--- src/rtl/instr_prefetch_buffer.sv ---
// Instruction prefetch queue: issues sequential one-cycle-latency reads and
// buffers returned instructions with their PCs for the fetch unit.
module instr_prefetch_buffer #(
    parameter int unsigned DEPTH    = 4,
    parameter int unsigned ADDR_W   = 16,
    parameter int unsigned INSTR_W  = 16,
    parameter int unsigned RESET_PC = 0
) (
    input  logic               clk,
    input  logic               rst,
    input  logic               holt,
    input  logic               redirect_valid,
    input  logic [ADDR_W-1:0]  redirect_pc,
    output logic               imem_req,
    output logic [ADDR_W-1:0]  imem_addr,
    input  logic               imem_rvalid,
    input  logic [INSTR_W-1:0] imem_rdata,
    output logic               ir_valid,
    output logic [INSTR_W-1:0] ir,
    output logic [ADDR_W-1:0]  ir_pc,
    input  logic               ir_ready
);

    localparam int unsigned PTR_W = $clog2(DEPTH);
    localparam int unsigned CNT_W = PTR_W + 1;
    localparam logic [CNT_W:0]    DEPTH_C    = (CNT_W + 1)'(DEPTH);
    localparam logic [ADDR_W-1:0] RESET_ADDR = ADDR_W'(RESET_PC);

    logic [ADDR_W-1:0]  fetch_pc;
    logic [ADDR_W-1:0]  inflight_pc;
    logic               inflight;
    logic [PTR_W-1:0]   head;
    logic [PTR_W-1:0]   tail;
    logic [CNT_W-1:0]   count;
    logic [CNT_W:0]     used;
    logic               push;
    logic               pop;

    logic [INSTR_W-1:0] instr_mem [DEPTH];
    logic [ADDR_W-1:0]  pc_mem    [DEPTH];

    // Credit counts the in-flight read so a returning response always has a slot.
    assign used      = (CNT_W + 1)'(count) + (CNT_W + 1)'(inflight);
    assign imem_req  = !rst && !holt && !redirect_valid && (used < DEPTH_C);
    assign imem_addr = fetch_pc;

    assign push     = !rst && !redirect_valid && imem_rvalid && inflight;
    assign ir_valid = (count != '0);
    assign pop      = ir_valid && ir_ready;

    assign ir    = ir_valid ? instr_mem[head] : '0;
    assign ir_pc = ir_valid ? pc_mem[head]    : '0;

    always_ff @(posedge clk) begin
        if (push) begin
            instr_mem[tail] <= imem_rdata;
            pc_mem[tail]    <= inflight_pc;
        end
    end

    always_ff @(posedge clk) begin
        if (rst) begin
            fetch_pc    <= RESET_ADDR;
            inflight    <= 1'b0;
            inflight_pc <= '0;
            head        <= '0;
            tail        <= '0;
            count       <= '0;
        end else if (redirect_valid) begin
            fetch_pc <= redirect_pc;
            inflight <= 1'b0;
            head     <= '0;
            tail     <= '0;
            count    <= '0;
        end else begin
            inflight <= imem_req;
            if (imem_req) begin
                fetch_pc    <= fetch_pc + ADDR_W'(1);
                inflight_pc <= fetch_pc;
            end
            if (push) begin
                tail <= tail + PTR_W'(1);
            end
            if (pop) begin
                head <= head + PTR_W'(1);
            end
            case ({push, pop})
                2'b10:   count <= count + CNT_W'(1);
                2'b01:   count <= count - CNT_W'(1);
                default: count <= count;
            endcase
        end
    end

endmodule

--- config.mk ---
export PLATFORM = ihp-sg13g2
export DESIGN_NAME = instr_prefetch_buffer
export DESIGN_NICKNAME = d
export VERILOG_FILES = /design/src/rtl/instr_prefetch_buffer.sv
export SDC_FILE = /design/constraint.sdc
export NUM_CORES = 1
export LEC_CHECK = 0
export ABC_AREA = 1
export BUFFER_PORTS_ARGS = -buffer_cell sg13g2_buf_4
export CAP_MARGIN = 20
export CORE_ASPECT_RATIO = 0.75
export CORE_MARGIN = 30
export CORE_UTILIZATION = 63
export CTS_BUF_LIST = sg13g2_buf_16
export DETAILED_ROUTE_END_ITERATION = 8
export PLACE_DENSITY = 0.95
export SLEW_MARGIN = 5
export SYNTH_ARGS = -nofsm -noshare
export SYNTH_HDL_FRONTEND = slang
export SYNTH_SLANG_ARGS = --single-unit
--- constraint.sdc ---
create_clock -name clk -period 3.5 [get_ports clk]
set_clock_uncertainty 0.15 [all_clocks]
set_input_delay 0.35 -clock clk [delete_from_list [all_inputs] [get_ports clk]]
set_output_delay 0.35 -clock clk [all_outputs]
set_load 0.05 [all_outputs]
==> results of run 1 <==
[synth_stat cells]
cell	count	area [um2]
a221oi_1	1	14.5
nand2b_1	70	635
nand2_1	146	1060
buf_2	3	27.2
dfrbpq_1	170	8330
a21oi_2	1	14.5
xor2_1	1	14.5
o21ai_1	179	1620
nor2b_1	2	18.1
buf_1	58	421
nor3_1	5	45.4
a22oi_1	16	174
nand3_1	50	454
nor3_2	3	49.0
nand2_2	2	21.8
nand2b_2	1	14.5
xnor2_1	1	14.5
a21oi_1	96	871
nor2_1	19	138
inv_1	93	506
nand4_1	2	21.8
nor4_1	2	21.8
buf_8	1	23.6
tiehi	1	7.26
[cell usage in the layout, fill, tap and decap left out, drive strengths merged]
cell type,count
nor2b,2
nor2,19
a21oi,97
o21ai,179
nand2b,71
nand3,50
a22oi,16
buf,220
nor4,2
tiehi,170
nand2,148
a221oi,1
xor2,1
nand4,2
xnor2,1
dfrbpq,170
nor3,8
inv,103
[stage by stage]
stage	std cells	worst slack (ns)
6_report	1260	1.08
2_1_floorplan	1092	1.65
4_1_cts	1260	1.11
3_3_place_gp	1201	1.44
5_1_grt	1260	0.956
3_5_place_dp	1201	1.32
[cell families (layout without fill, tap and decap cells)]
| logic type | count (synthesis) | after routing | synth area share (%) |
|---|---|---|---|
| AND/OR/NAND/NOR | 302 | 302 | 17.1 |
| other | 1 | 170 | 0.0500 |
| flip-flops | 170 | 170 | 57.4 |
| AO/OA/AOI/OAI | 293 | 293 | 18.6 |
| buffers and inverters | 155 | 323 | 6.74 |
| XOR/XNOR | 2 | 2 | 0.200 |
[sequential cells by signal (all words and copies together) (netlist names), named ones only]
register     flops
head             2
pc_mem          64
inflight         1
instr_mem       64
count            3
imem_addr       16
inflight_pc     16
tail             2
[layout make-up]
cell class                      instances  area (um2)  share of cell area, %
Sequential cell                       170        8330                   42.9
Clock buffer                           49        2220                   11.4
Timing Repair Buffer                  171        1870                   9.65
Clock inverter                         10        54.4                  0.280
Inverter                               93         506                   2.61
Multi-Input combinational cell        597        5210                   26.8
Tie cell                              170        1230                   6.35
[layer usage]
| layer | routed length, um | track usage (%) | up-vias | share of wire (%) |
|---|---|---|---|---|
| Metal1 | - | - | 3691 | - |
| Metal5 | 65 | 0 | - | 0.18 |
| Metal4 | 3630 | 1.26 | 10 | 9.8 |
| Metal2 | 19000 | 28.8 | 3767 | 51 |
| Metal3 | 14500 | 15.1 | 555 | 39 |
[worst paths after layout]
| path | startpoint | endpoint | slack [ns] |
|---|---|---|---|
| setup / recovery | register | ir[14] | 1.08 |
| hold / removal | rst | imem_addr[14] | 0.05 |
| setup reg to reg | imem_addr[1] | imem_addr[14] | 1.32 |
| hold reg to reg | count[2] | inflight | 0.13 |
[where the power goes]
group | internal (mW) | switching (mW)
clock network | 2.04 | 0.777
registers | 2.72 | 0.0307
logic | 0.0834 | 0.155
[worst register-to-register path: cells and delay by family (launching register included)]
kind / cells / stage delay, ns
DFF: 1 / 0.25
and+or+nand+nor: 8 / 1.46
AOI/OAI and AO/OA: 1 / 0.08
buffers and inverters: 1 / 0.12
==> summary.txt, run 1 <==
Run status
  – Status: finished with violations
  – Failing checks: fanout limit

Cells and area
  – # fillers: 623
  – Final core occ: approximately 87%
  – Ant diodes: 0
  – Layout cell share with drive strength beyond 1: 11.4%
  – Design area: 19400 um2
  – Area grow syn2layout: 33.8%
  – Net count, final: ~1300

Route
  – Iter 0 DRT Violations: around 650
  – Drt wl/cell: 29.5 um
  – Drt pass-1 iters: 5
  – DRC: 0
  – Via count: 8023
  – Post-route antenna net violation count: 0
  – Vias per std cell: around 6.4
  – Final wirelength: 37.1 mm

Global routing
  – Gr ovfl total: 0
  – Largest net degree at the start of global routing: 17
  – Vias in the first global route: around 7800
  – Global-route wire length before repair: between 50 and 60 mm
  – Initial antenna violation count: 0
  – GR Util All Layers: 10.9%

Critical path
  – Setup crit start kind: register
  – CP bufs+invs: 6
  – Data required time of the worst path: roughly 3.0 ns
  – CP Cell Sequence: inv_1 > buf_1 > buf_1 > buf_1 > buf_1 > nand2b_1 > nand3_1 > a21oi_1 > buf_4
  – CP Capture Type: output pin
  – R2R depth: 10
  – Slowest CP cell: dfrbpq_1
  – Most common cell on crit path: buf_1
  – Crit-path max cell delay: 0.30 ns
  – CP top delay family: buffers and inverters
  – CP Depth: 9
  – Crit Path Max Fanout: 8
  – Critical path type: register to output pin
  – CP arrival: ~1.9 ns

Floorplanning
  – Tap cells: 0
  – Die height: 191 um
  – Die Wd: 235 um
  – Core area: 22500 um2
  – Io pins: 88
  – Die area: 45100 um2
  – Initial core utilization: 64.7%
  – Site Rows: 34

STA
  – Hold Fails Final Rpt: 0
  – Least-Margin Pin Slew: 0.640 ns
  – Fin. max-slew vios: 0
  – Final period utilization: 69.2%
  – Pins over their fanout limit: 1
  – # setup viols final: 0
  – Min Tclk post-route: approximately 2.4 ns
  – Fin Hold WS: 0.0549 ns
  – Max_slew headroom: 74.5%
  – RSZ-0062 raised after global routing: no
  – Max Freq: between 0.4 and 0.5 GHz
  – Final setup TNS: 0 ns

Logic synthesis
  – Mapped Cells: 923
  – Seq/Total Area, Yosys: roughly 57%
  – Ys Warns: 1
  – Mean post-synth cell area: 15.7 um2
  – #FFs+latches synth: 170
  – Synth Cell Area: 14500 um2
  – Yosys cell types: 24

CTS
  – Resize count post-CTS: 0
  – Clk slew on worst S/H paths: 0.02 ns
  – # Post-CTS Setup Buffers: 0
  – Clock sink count: 170
  – H-Tree Depth: 5
  – Post-CTS Hold Fix Bufs: 0
  – CTS Buf Count: 49
  – CTS root buf: buf_16
  – TritonCTS clock tree: done
  – Max clock buf depth: 3
  – Clock Latency Late Sink: 0.29 ns

Place
  – DP HPWL: 22.0 mm
  – Placed cell areas: 17100 um2
  – GP Congestion: 0.491
  – IO buf count: 87

Min path
  – Hold Crit Depth: 2
  – Hold Path Class: input pin to register

Power and ir drop
  – Pwr Density: 299 nW/um2
  – Total Power: between 5 and 6 mW
  – P_leak: 383 nW
  – Max VDD drop: 0.00321 V

Job
  – Max cap viols: 0
(Power assumes the default switching activity.)
==> inputs of run 2 (changes only) <==
--- a/config.mk
+++ b/config.mk
@@ -10,10 +10,10 @@
 export CAP_MARGIN = 20
 export CORE_ASPECT_RATIO = 0.75
 export CORE_MARGIN = 30
-export CORE_UTILIZATION = 63
+export CORE_UTILIZATION = 58
 export CTS_BUF_LIST = sg13g2_buf_16
 export DETAILED_ROUTE_END_ITERATION = 8
-export PLACE_DENSITY = 0.95
+export PLACE_DENSITY = 0.89
 export SLEW_MARGIN = 5
 export SYNTH_ARGS = -nofsm -noshare
 export SYNTH_HDL_FRONTEND = slang
==> constraint.sdc (replaced) <==
create_clock -name clk -period 2.3 [get_ports clk]
set_clock_uncertainty 0.15 [all_clocks]
set_input_delay 0.23 -clock clk [delete_from_list [all_inputs] [get_ports clk]]
set_output_delay 0.23 -clock clk [all_outputs]
set_load 0.05 [all_outputs]
==> run 2 against run 1 <==
Against the previous run: the flow still finishes with violations (fanout limit); wire length down 13%; core utilization down 7.3 points; critical path depth up 1; die area up 6.1%; cell count up 1.7%; total power up 52%; clock power up 52%; critical endpoint is now imem_addr[15]; largest cell class unchanged.
==> summary.txt, run 2 (synthesis gave the netlist of run 1 again) <==
Run status
  – Status: finished with violations
  – Failing checks: fanout limit

Cells and area
  – Area grow syn2layout: 35.4%
  – Most common cell after layout, fill and taps aside: o21ai_1
  – Net count, final: 1311
  – Layout cell share with drive strength beyond 1: 12.0%
  – Design area: approximately 20000 um2
  – # fillers: 928
  – Ant diodes: 0
  – Regs by FF count: instr_mem: 64 flops, pc_mem: 64 flops
  – Most frequent cells in the layout: o21ai_1 (179), dfrbpq_1 (170), tiehi (170), nand2_1 (146), inv_1 (103)

STA
  – Least-Margin Pin Slew: 0.341 ns
  – Max Freq: between 0.4 and 0.5 GHz
  – Final setup TNS: 0 ns
  – Max_slew headroom: 86.4%
  – RSZ-0062 raised after global routing: no
  – # setup viols final: 0
  – Hold Fails Final Rpt: 0
  – Final period utilization: about 90%
  – Pins over their fanout limit: 1
  – Fin. max-slew vios: 0
  – Min Tclk post-route: 2.07 ns

Global routing
  – Vias in the first global route: 7351
  – Initial antenna violation count: 0
  – Global-route wire length before repair: 50.4 mm
  – GR Util All Layers: a little under a tenth
  – Gr ovfl total: 0
  – Largest net degree at the start of global routing: 17

Min path
  – Hold Path Class: input pin to register
  – Hold_sp: redirect_pc[12]

Critical path
  – R2R Setup Slk: 0.23 ns
  – CP Capture Type: register
  – Critical path type: register to register
  – CP startpoint: imem_addr[1]
  – Data required time of the worst path: between 2 and 2.5 ns
  – CP arrival: 2.08 ns
  – Crit Path Max Fanout: 5
  – Worst r2r src: imem_addr[1]
  – Setup crit start kind: register

Floorplanning
  – Site Rows: 36
  – Die Wd: 243 um
  – Tap cells: 0
  – Die height: 197 um
  – Initial core utilization: around 60%
  – Die area: 47800 um2
  – Core area: approximately 25000 um2
  – Io pins: 88

CTS
  – H-Tree Depth: 5
  – Clk slew on worst S/H paths: around 0.02 ns
  – CTS Buf Count: just under 50
  – CTS root buf: buf_16
  – Max clock buf depth: 3
  – Clock Latency Late Sink: roughly 0.29 ns
  – Clock sink count: 170
  – TritonCTS clock tree: done
  – # Post-CTS Setup Buffers: 0

Power and ir drop
  – Pwr Density: 447 nW/um2
  – Clk pwr share: about half
  – P_leak: 492 nW
  – NetSw: about 1.4 mW
  – Seq pwr share: 47.5%
  – Combinational group share of total power: 4.0%
  – Internal power: 7.37 mW
  – Switching Share: about 16%
  – Max VDD drop: between 0.007 and 0.008 V

Job
  – Max cap viols: 0

Place
  – IO buf count: 87
  – Placed cell areas: 17300 um2
  – DP HPWL: 21.8 mm
  – GP Congestion: about 0.5

Route
  – Post-route antenna net violation count: 0
  – Vias per std cell: 5.74
  – Via count: 7356
  – Drt pass-1 iters: 5
  – Final wirelength: roughly 32 mm
  – DRC: 0
  – Iter 0 DRT Violations: ~500
  – Drt wl/cell: 25.3 um
-- run 2: stage by stage --
stage | hold slack (ns) | power, mW | setup WS (ns) | std cells | util (%)
after floorplan | 0.101 | 4.41 | 0.530 | 1092 | -
after global placement | 0.125 | 4.52 | 0.543 | 1217 | 69.7
after detailed placement | 0.130 | 4.53 | 0.389 | 1217 | 69.7
after CTS | 0.00136 | 8.79 | 0.242 | 1281 | 79.2
after global routing | 0.00558 | 8.97 | 0.0947 | 1281 | 79.2
final | 0.0305 | 8.80 | 0.231 | 1281 | 79.2
-- run 2: per-layer routing --
metal / vias up / routed length (um) / GRT usage (%)
Metal4: 2 / 1550 / 0.371
Metal2: 3324 / 17900 / 23.7
Metal1: 3735 / - / -
Metal3: 295 / 12900 / 13.1
Metal5: - / 0 / 0
-- run 2: final cells by class --
class / count / area (um2) / area share [%]
Sequential cell: 170 / 8330 / 42.4
Clock inverter: 10 / 54.4 / 0.277
Multi-Input combinational cell: 597 / 5210 / 26.5
Clock buffer: 49 / 2220 / 11.3
Inverter: 93 / 506 / 2.57
Timing Repair Buffer: 192 / 2110 / 10.7
Tie cell: 170 / 1230 / 6.27
-- run 2: what timing repair did --
action | 4_1_cts | 5_1_grt
hold endpoints to repair | 9 | 0
resized for setup | 0 | 0
hold buffers | 5 | 0
-- run 2: critical path, stage by stage, from the launching register on --
cell      delay (ns)
dfrbpq_1        0.23
nand2_2         0.12
nor3_2          0.12
nand4_1         0.32
nor3_2          0.24
nand4_1         0.30
nor3_2          0.17
nand2_2         0.08
nand2_1         0.05
nand3_1         0.07
a21oi_1         0.08
-- run 2: final timing paths --
kind                       to  cells past startpoint
min             imem_addr[12]                      3
max reg2reg     imem_addr[15]                     10
max             imem_addr[15]                     10
min reg2reg  instr_mem[1][12]                      2
-- run 2: power by group through the flow --
stage / sequential [mW] / combinational, mW / clock (mW)
3_5_place_dp: 4.21 / 0.324 / 0
2_1_floorplan: 4.22 / 0.188 / 0
4_1_cts: 4.18 / 0.338 / 4.27
5_1_grt: 4.19 / 0.382 / 4.40
3_3_place_gp: 4.21 / 0.313 / 0
6_report: 4.18 / 0.349 / 4.26
==> inputs of run 3 (changes only) <==
--- a/config.mk
+++ b/config.mk
@@ -13,6 +13,7 @@
 export CORE_UTILIZATION = 58
 export CTS_BUF_LIST = sg13g2_buf_16
 export DETAILED_ROUTE_END_ITERATION = 8
+export HOLD_SLACK_MARGIN = 0.12
 export PLACE_DENSITY = 0.89
 export SLEW_MARGIN = 5
 export SYNTH_ARGS = -nofsm -noshare
==> run 3 against run 2 <==
Against the previous run: the flow still finishes with violations (fanout limit); first-iteration DRC count increased by 64%; register-to-register slack lost 0.13 ns; die area did not move; global-route usage grew 1.1 points; sequential share of layout area fell by 1.1 points; sequential power about the same; hold slack gained 0.11 ns; maximum frequency decreased by 5.8%; wire length grew 13%; design area increased by 2.7%; total power up 0.91%; via count is 8.2% higher; critical path type unchanged; largest cell class unchanged.
==> summary.txt, run 3 (synthesis gave the netlist of run 1 again) <==
Route
  – Iter 0 DRT Violations: about 840
  – Final wirelength: 36.5 mm
  – Post-route antenna net violation count: 0
  – Via count: 7959
  – Drt wl/cell: 27.8 um
  – DRC: 0
  – Drt pass-1 iters: 5
  – Vias per std cell: between 6 and 7

CTS
  – Clk slew on worst S/H paths: 0.02 ns
  – CTS Buf Count: 49
  – TritonCTS clock tree: done
  – Clock sink count: 170
  – CTS root buf: buf_16
  – Resize count post-CTS: 0
  – H-Tree Depth: 5
  – Max clock buf depth: 3
  – Clock Latency Late Sink: 0.29 ns
  – Post-CTS Hold Fix Bufs: 37
  – # Post-CTS Setup Buffers: 0

STA
  – Final setup TNS: 0 ns
  – Max Freq: 0.455 GHz
  – Fin Hold WS: 0.136 ns
  – Pins over their fanout limit: 1
  – Min Tclk post-route: 2.20 ns
  – Max_slew headroom: 85.1%
  – Fin worst setup slack: 0.103 ns
  – Final period utilization: a little over nine tenths
  – Hold Fails Final Rpt: 0
  – Least-Margin Pin Slew: between 0.3 and 0.4 ns
  – Fin. max-slew vios: 0
  – RSZ-0062 raised after global routing: no
  – # setup viols final: 0

Floorplanning
  – Core area: ~25000 um2
  – Die Wd: 243 um
  – Io pins: 88
  – Die area: 47800 um2
  – Tap cells: 0
  – Site Rows: 36
  – Initial core utilization: between 50% and 60%
  – Die height: 197 um

Power and ir drop
  – Max VDD drop: 0.00818 V
  – Pwr Density: 440 nW/um2
  – P_leak: 482 nW

Critical path
  – Worst r2r src: imem_addr[1]
  – Crit Path Max Fanout: 5
  – R2R Setup Slk: between 0.1 and 0.15 ns
  – Data required time of the worst path: 2.30 ns
  – Reg-to-reg critical path endpoint: imem_addr[15]
  – CP arrival: 2.20 ns
  – R2R depth: 10
  – Setup crit start kind: register
  – CP Capture Type: register
  – Critical path type: register to register

Min path
  – Worst hold endpoint: instr_mem[1][12]
  – Hold Path Class: register to register
  – Hold Crit Depth: 2
  – Hold_sp: instr_mem[1][12]

Place
  – DP HPWL: between 20 and 25 mm
  – Placed cell areas: 17300 um2
  – GP Congestion: 0.493
  – Placed cells: ~1200
  – Pre-CTS WS: 0.389 ns
  – IO buf count: 87

Cells and area
  – Regs by FF count: instr_mem: 64 flops, pc_mem: 64 flops
  – Most common cell after layout, fill and taps aside: o21ai_1
  – # fillers: between 800 and 900
  – Ant diodes: 0
  – Net count, final: 1343
  – Design area: roughly 20000 um2
  – Post-route insts no fill: about 1300
  – Layout cell share with drive strength beyond 1: 11.7%
  – Most frequent cells in the layout: o21ai_1 (179), dfrbpq_1 (170), tiehi (170), nand2_1 (146), inv_1 (103)
  – Area grow syn2layout: 39.0%

Global routing
  – Vias in the first global route: 7892
  – Largest net degree at the start of global routing: 17
  – Global-route wire length before repair: about 56 mm
  – Gr ovfl total: 0
  – Initial antenna violation count: 0
  – GR Util All Layers: 10.1%

Run status
  – Failing checks: fanout limit
  – Status: finished with violations

Job
  – Max cap viols: 0
## run 3: per-layer routing
metal / vias up / share of wire [%] / GRT usage (%) / wire [um]
Metal5: - / 0.096 / 0 / 35
Metal4: 6 / 8.4 / 0.741 / 3070
Metal3: 505 / 38 / 14.2 / 14000
Metal2: 3643 / 53 / 27.0 / 19400
Metal1: 3805 / - / - / -
## run 3: power breakdown
group,switching (mW),internal (mW),total (mW)
Combinational,0.238,0.163,0.401
Clock,1.19,3.10,4.29
Sequential,0.0448,4.14,4.19
## run 3: how the worst max path moves through the flow
stage / from / slack (ns) / endpoint / cells after the start
after global routing: imem_addr[1] / 0.02 / imem_addr[14] / 10
after global placement: imem_addr[1] / 0.54 / imem_addr[14] / 10
after floorplan: imem_addr[1] / 0.53 / imem_addr[14] / 10
after detailed placement: imem_addr[1] / 0.39 / imem_addr[15] / 10
after CTS: imem_addr[1] / 0.24 / imem_addr[15] / 10
final: imem_addr[1] / 0.10 / imem_addr[15] / 10
## run 3: metrics by stage
step | total power [mW] | utilization [%]
6_report | 8.88 | 81.3
5_1_grt | 9.05 | 81.3
4_1_cts | 8.83 | 81.3
3_5_place_dp | 4.53 | 69.7
3_3_place_gp | 4.52 | 69.7
2_1_floorplan | 4.41 | -
## run 3: worst max-delay path, stage by stage, from the launching register on
cell	delay, ns
dfrbpq_1	0.23
nand2_2	0.12
nor3_2	0.14
nand4_1	0.35
nor3_2	0.26
nand4_1	0.34
nor3_2	0.18
nand2_2	0.08
nand2_1	0.04
nand3_1	0.08
a21oi_1	0.09
## run 3: final cells by class
| type | instances | area (um2) | area share, % |
|---|---|---|---|
| clock buffers | 49 | 2220 | 11.0 |
| clock inverters | 10 | 54.4 | 0.270 |
| inverters | 93 | 506 | 2.51 |
| multi-input cells | 597 | 5210 | 25.8 |
| flip-flops and latches | 170 | 8330 | 41.3 |
| tie cells | 170 | 1230 | 6.11 |
| repair buffers | 224 | 2630 | 13.1 |
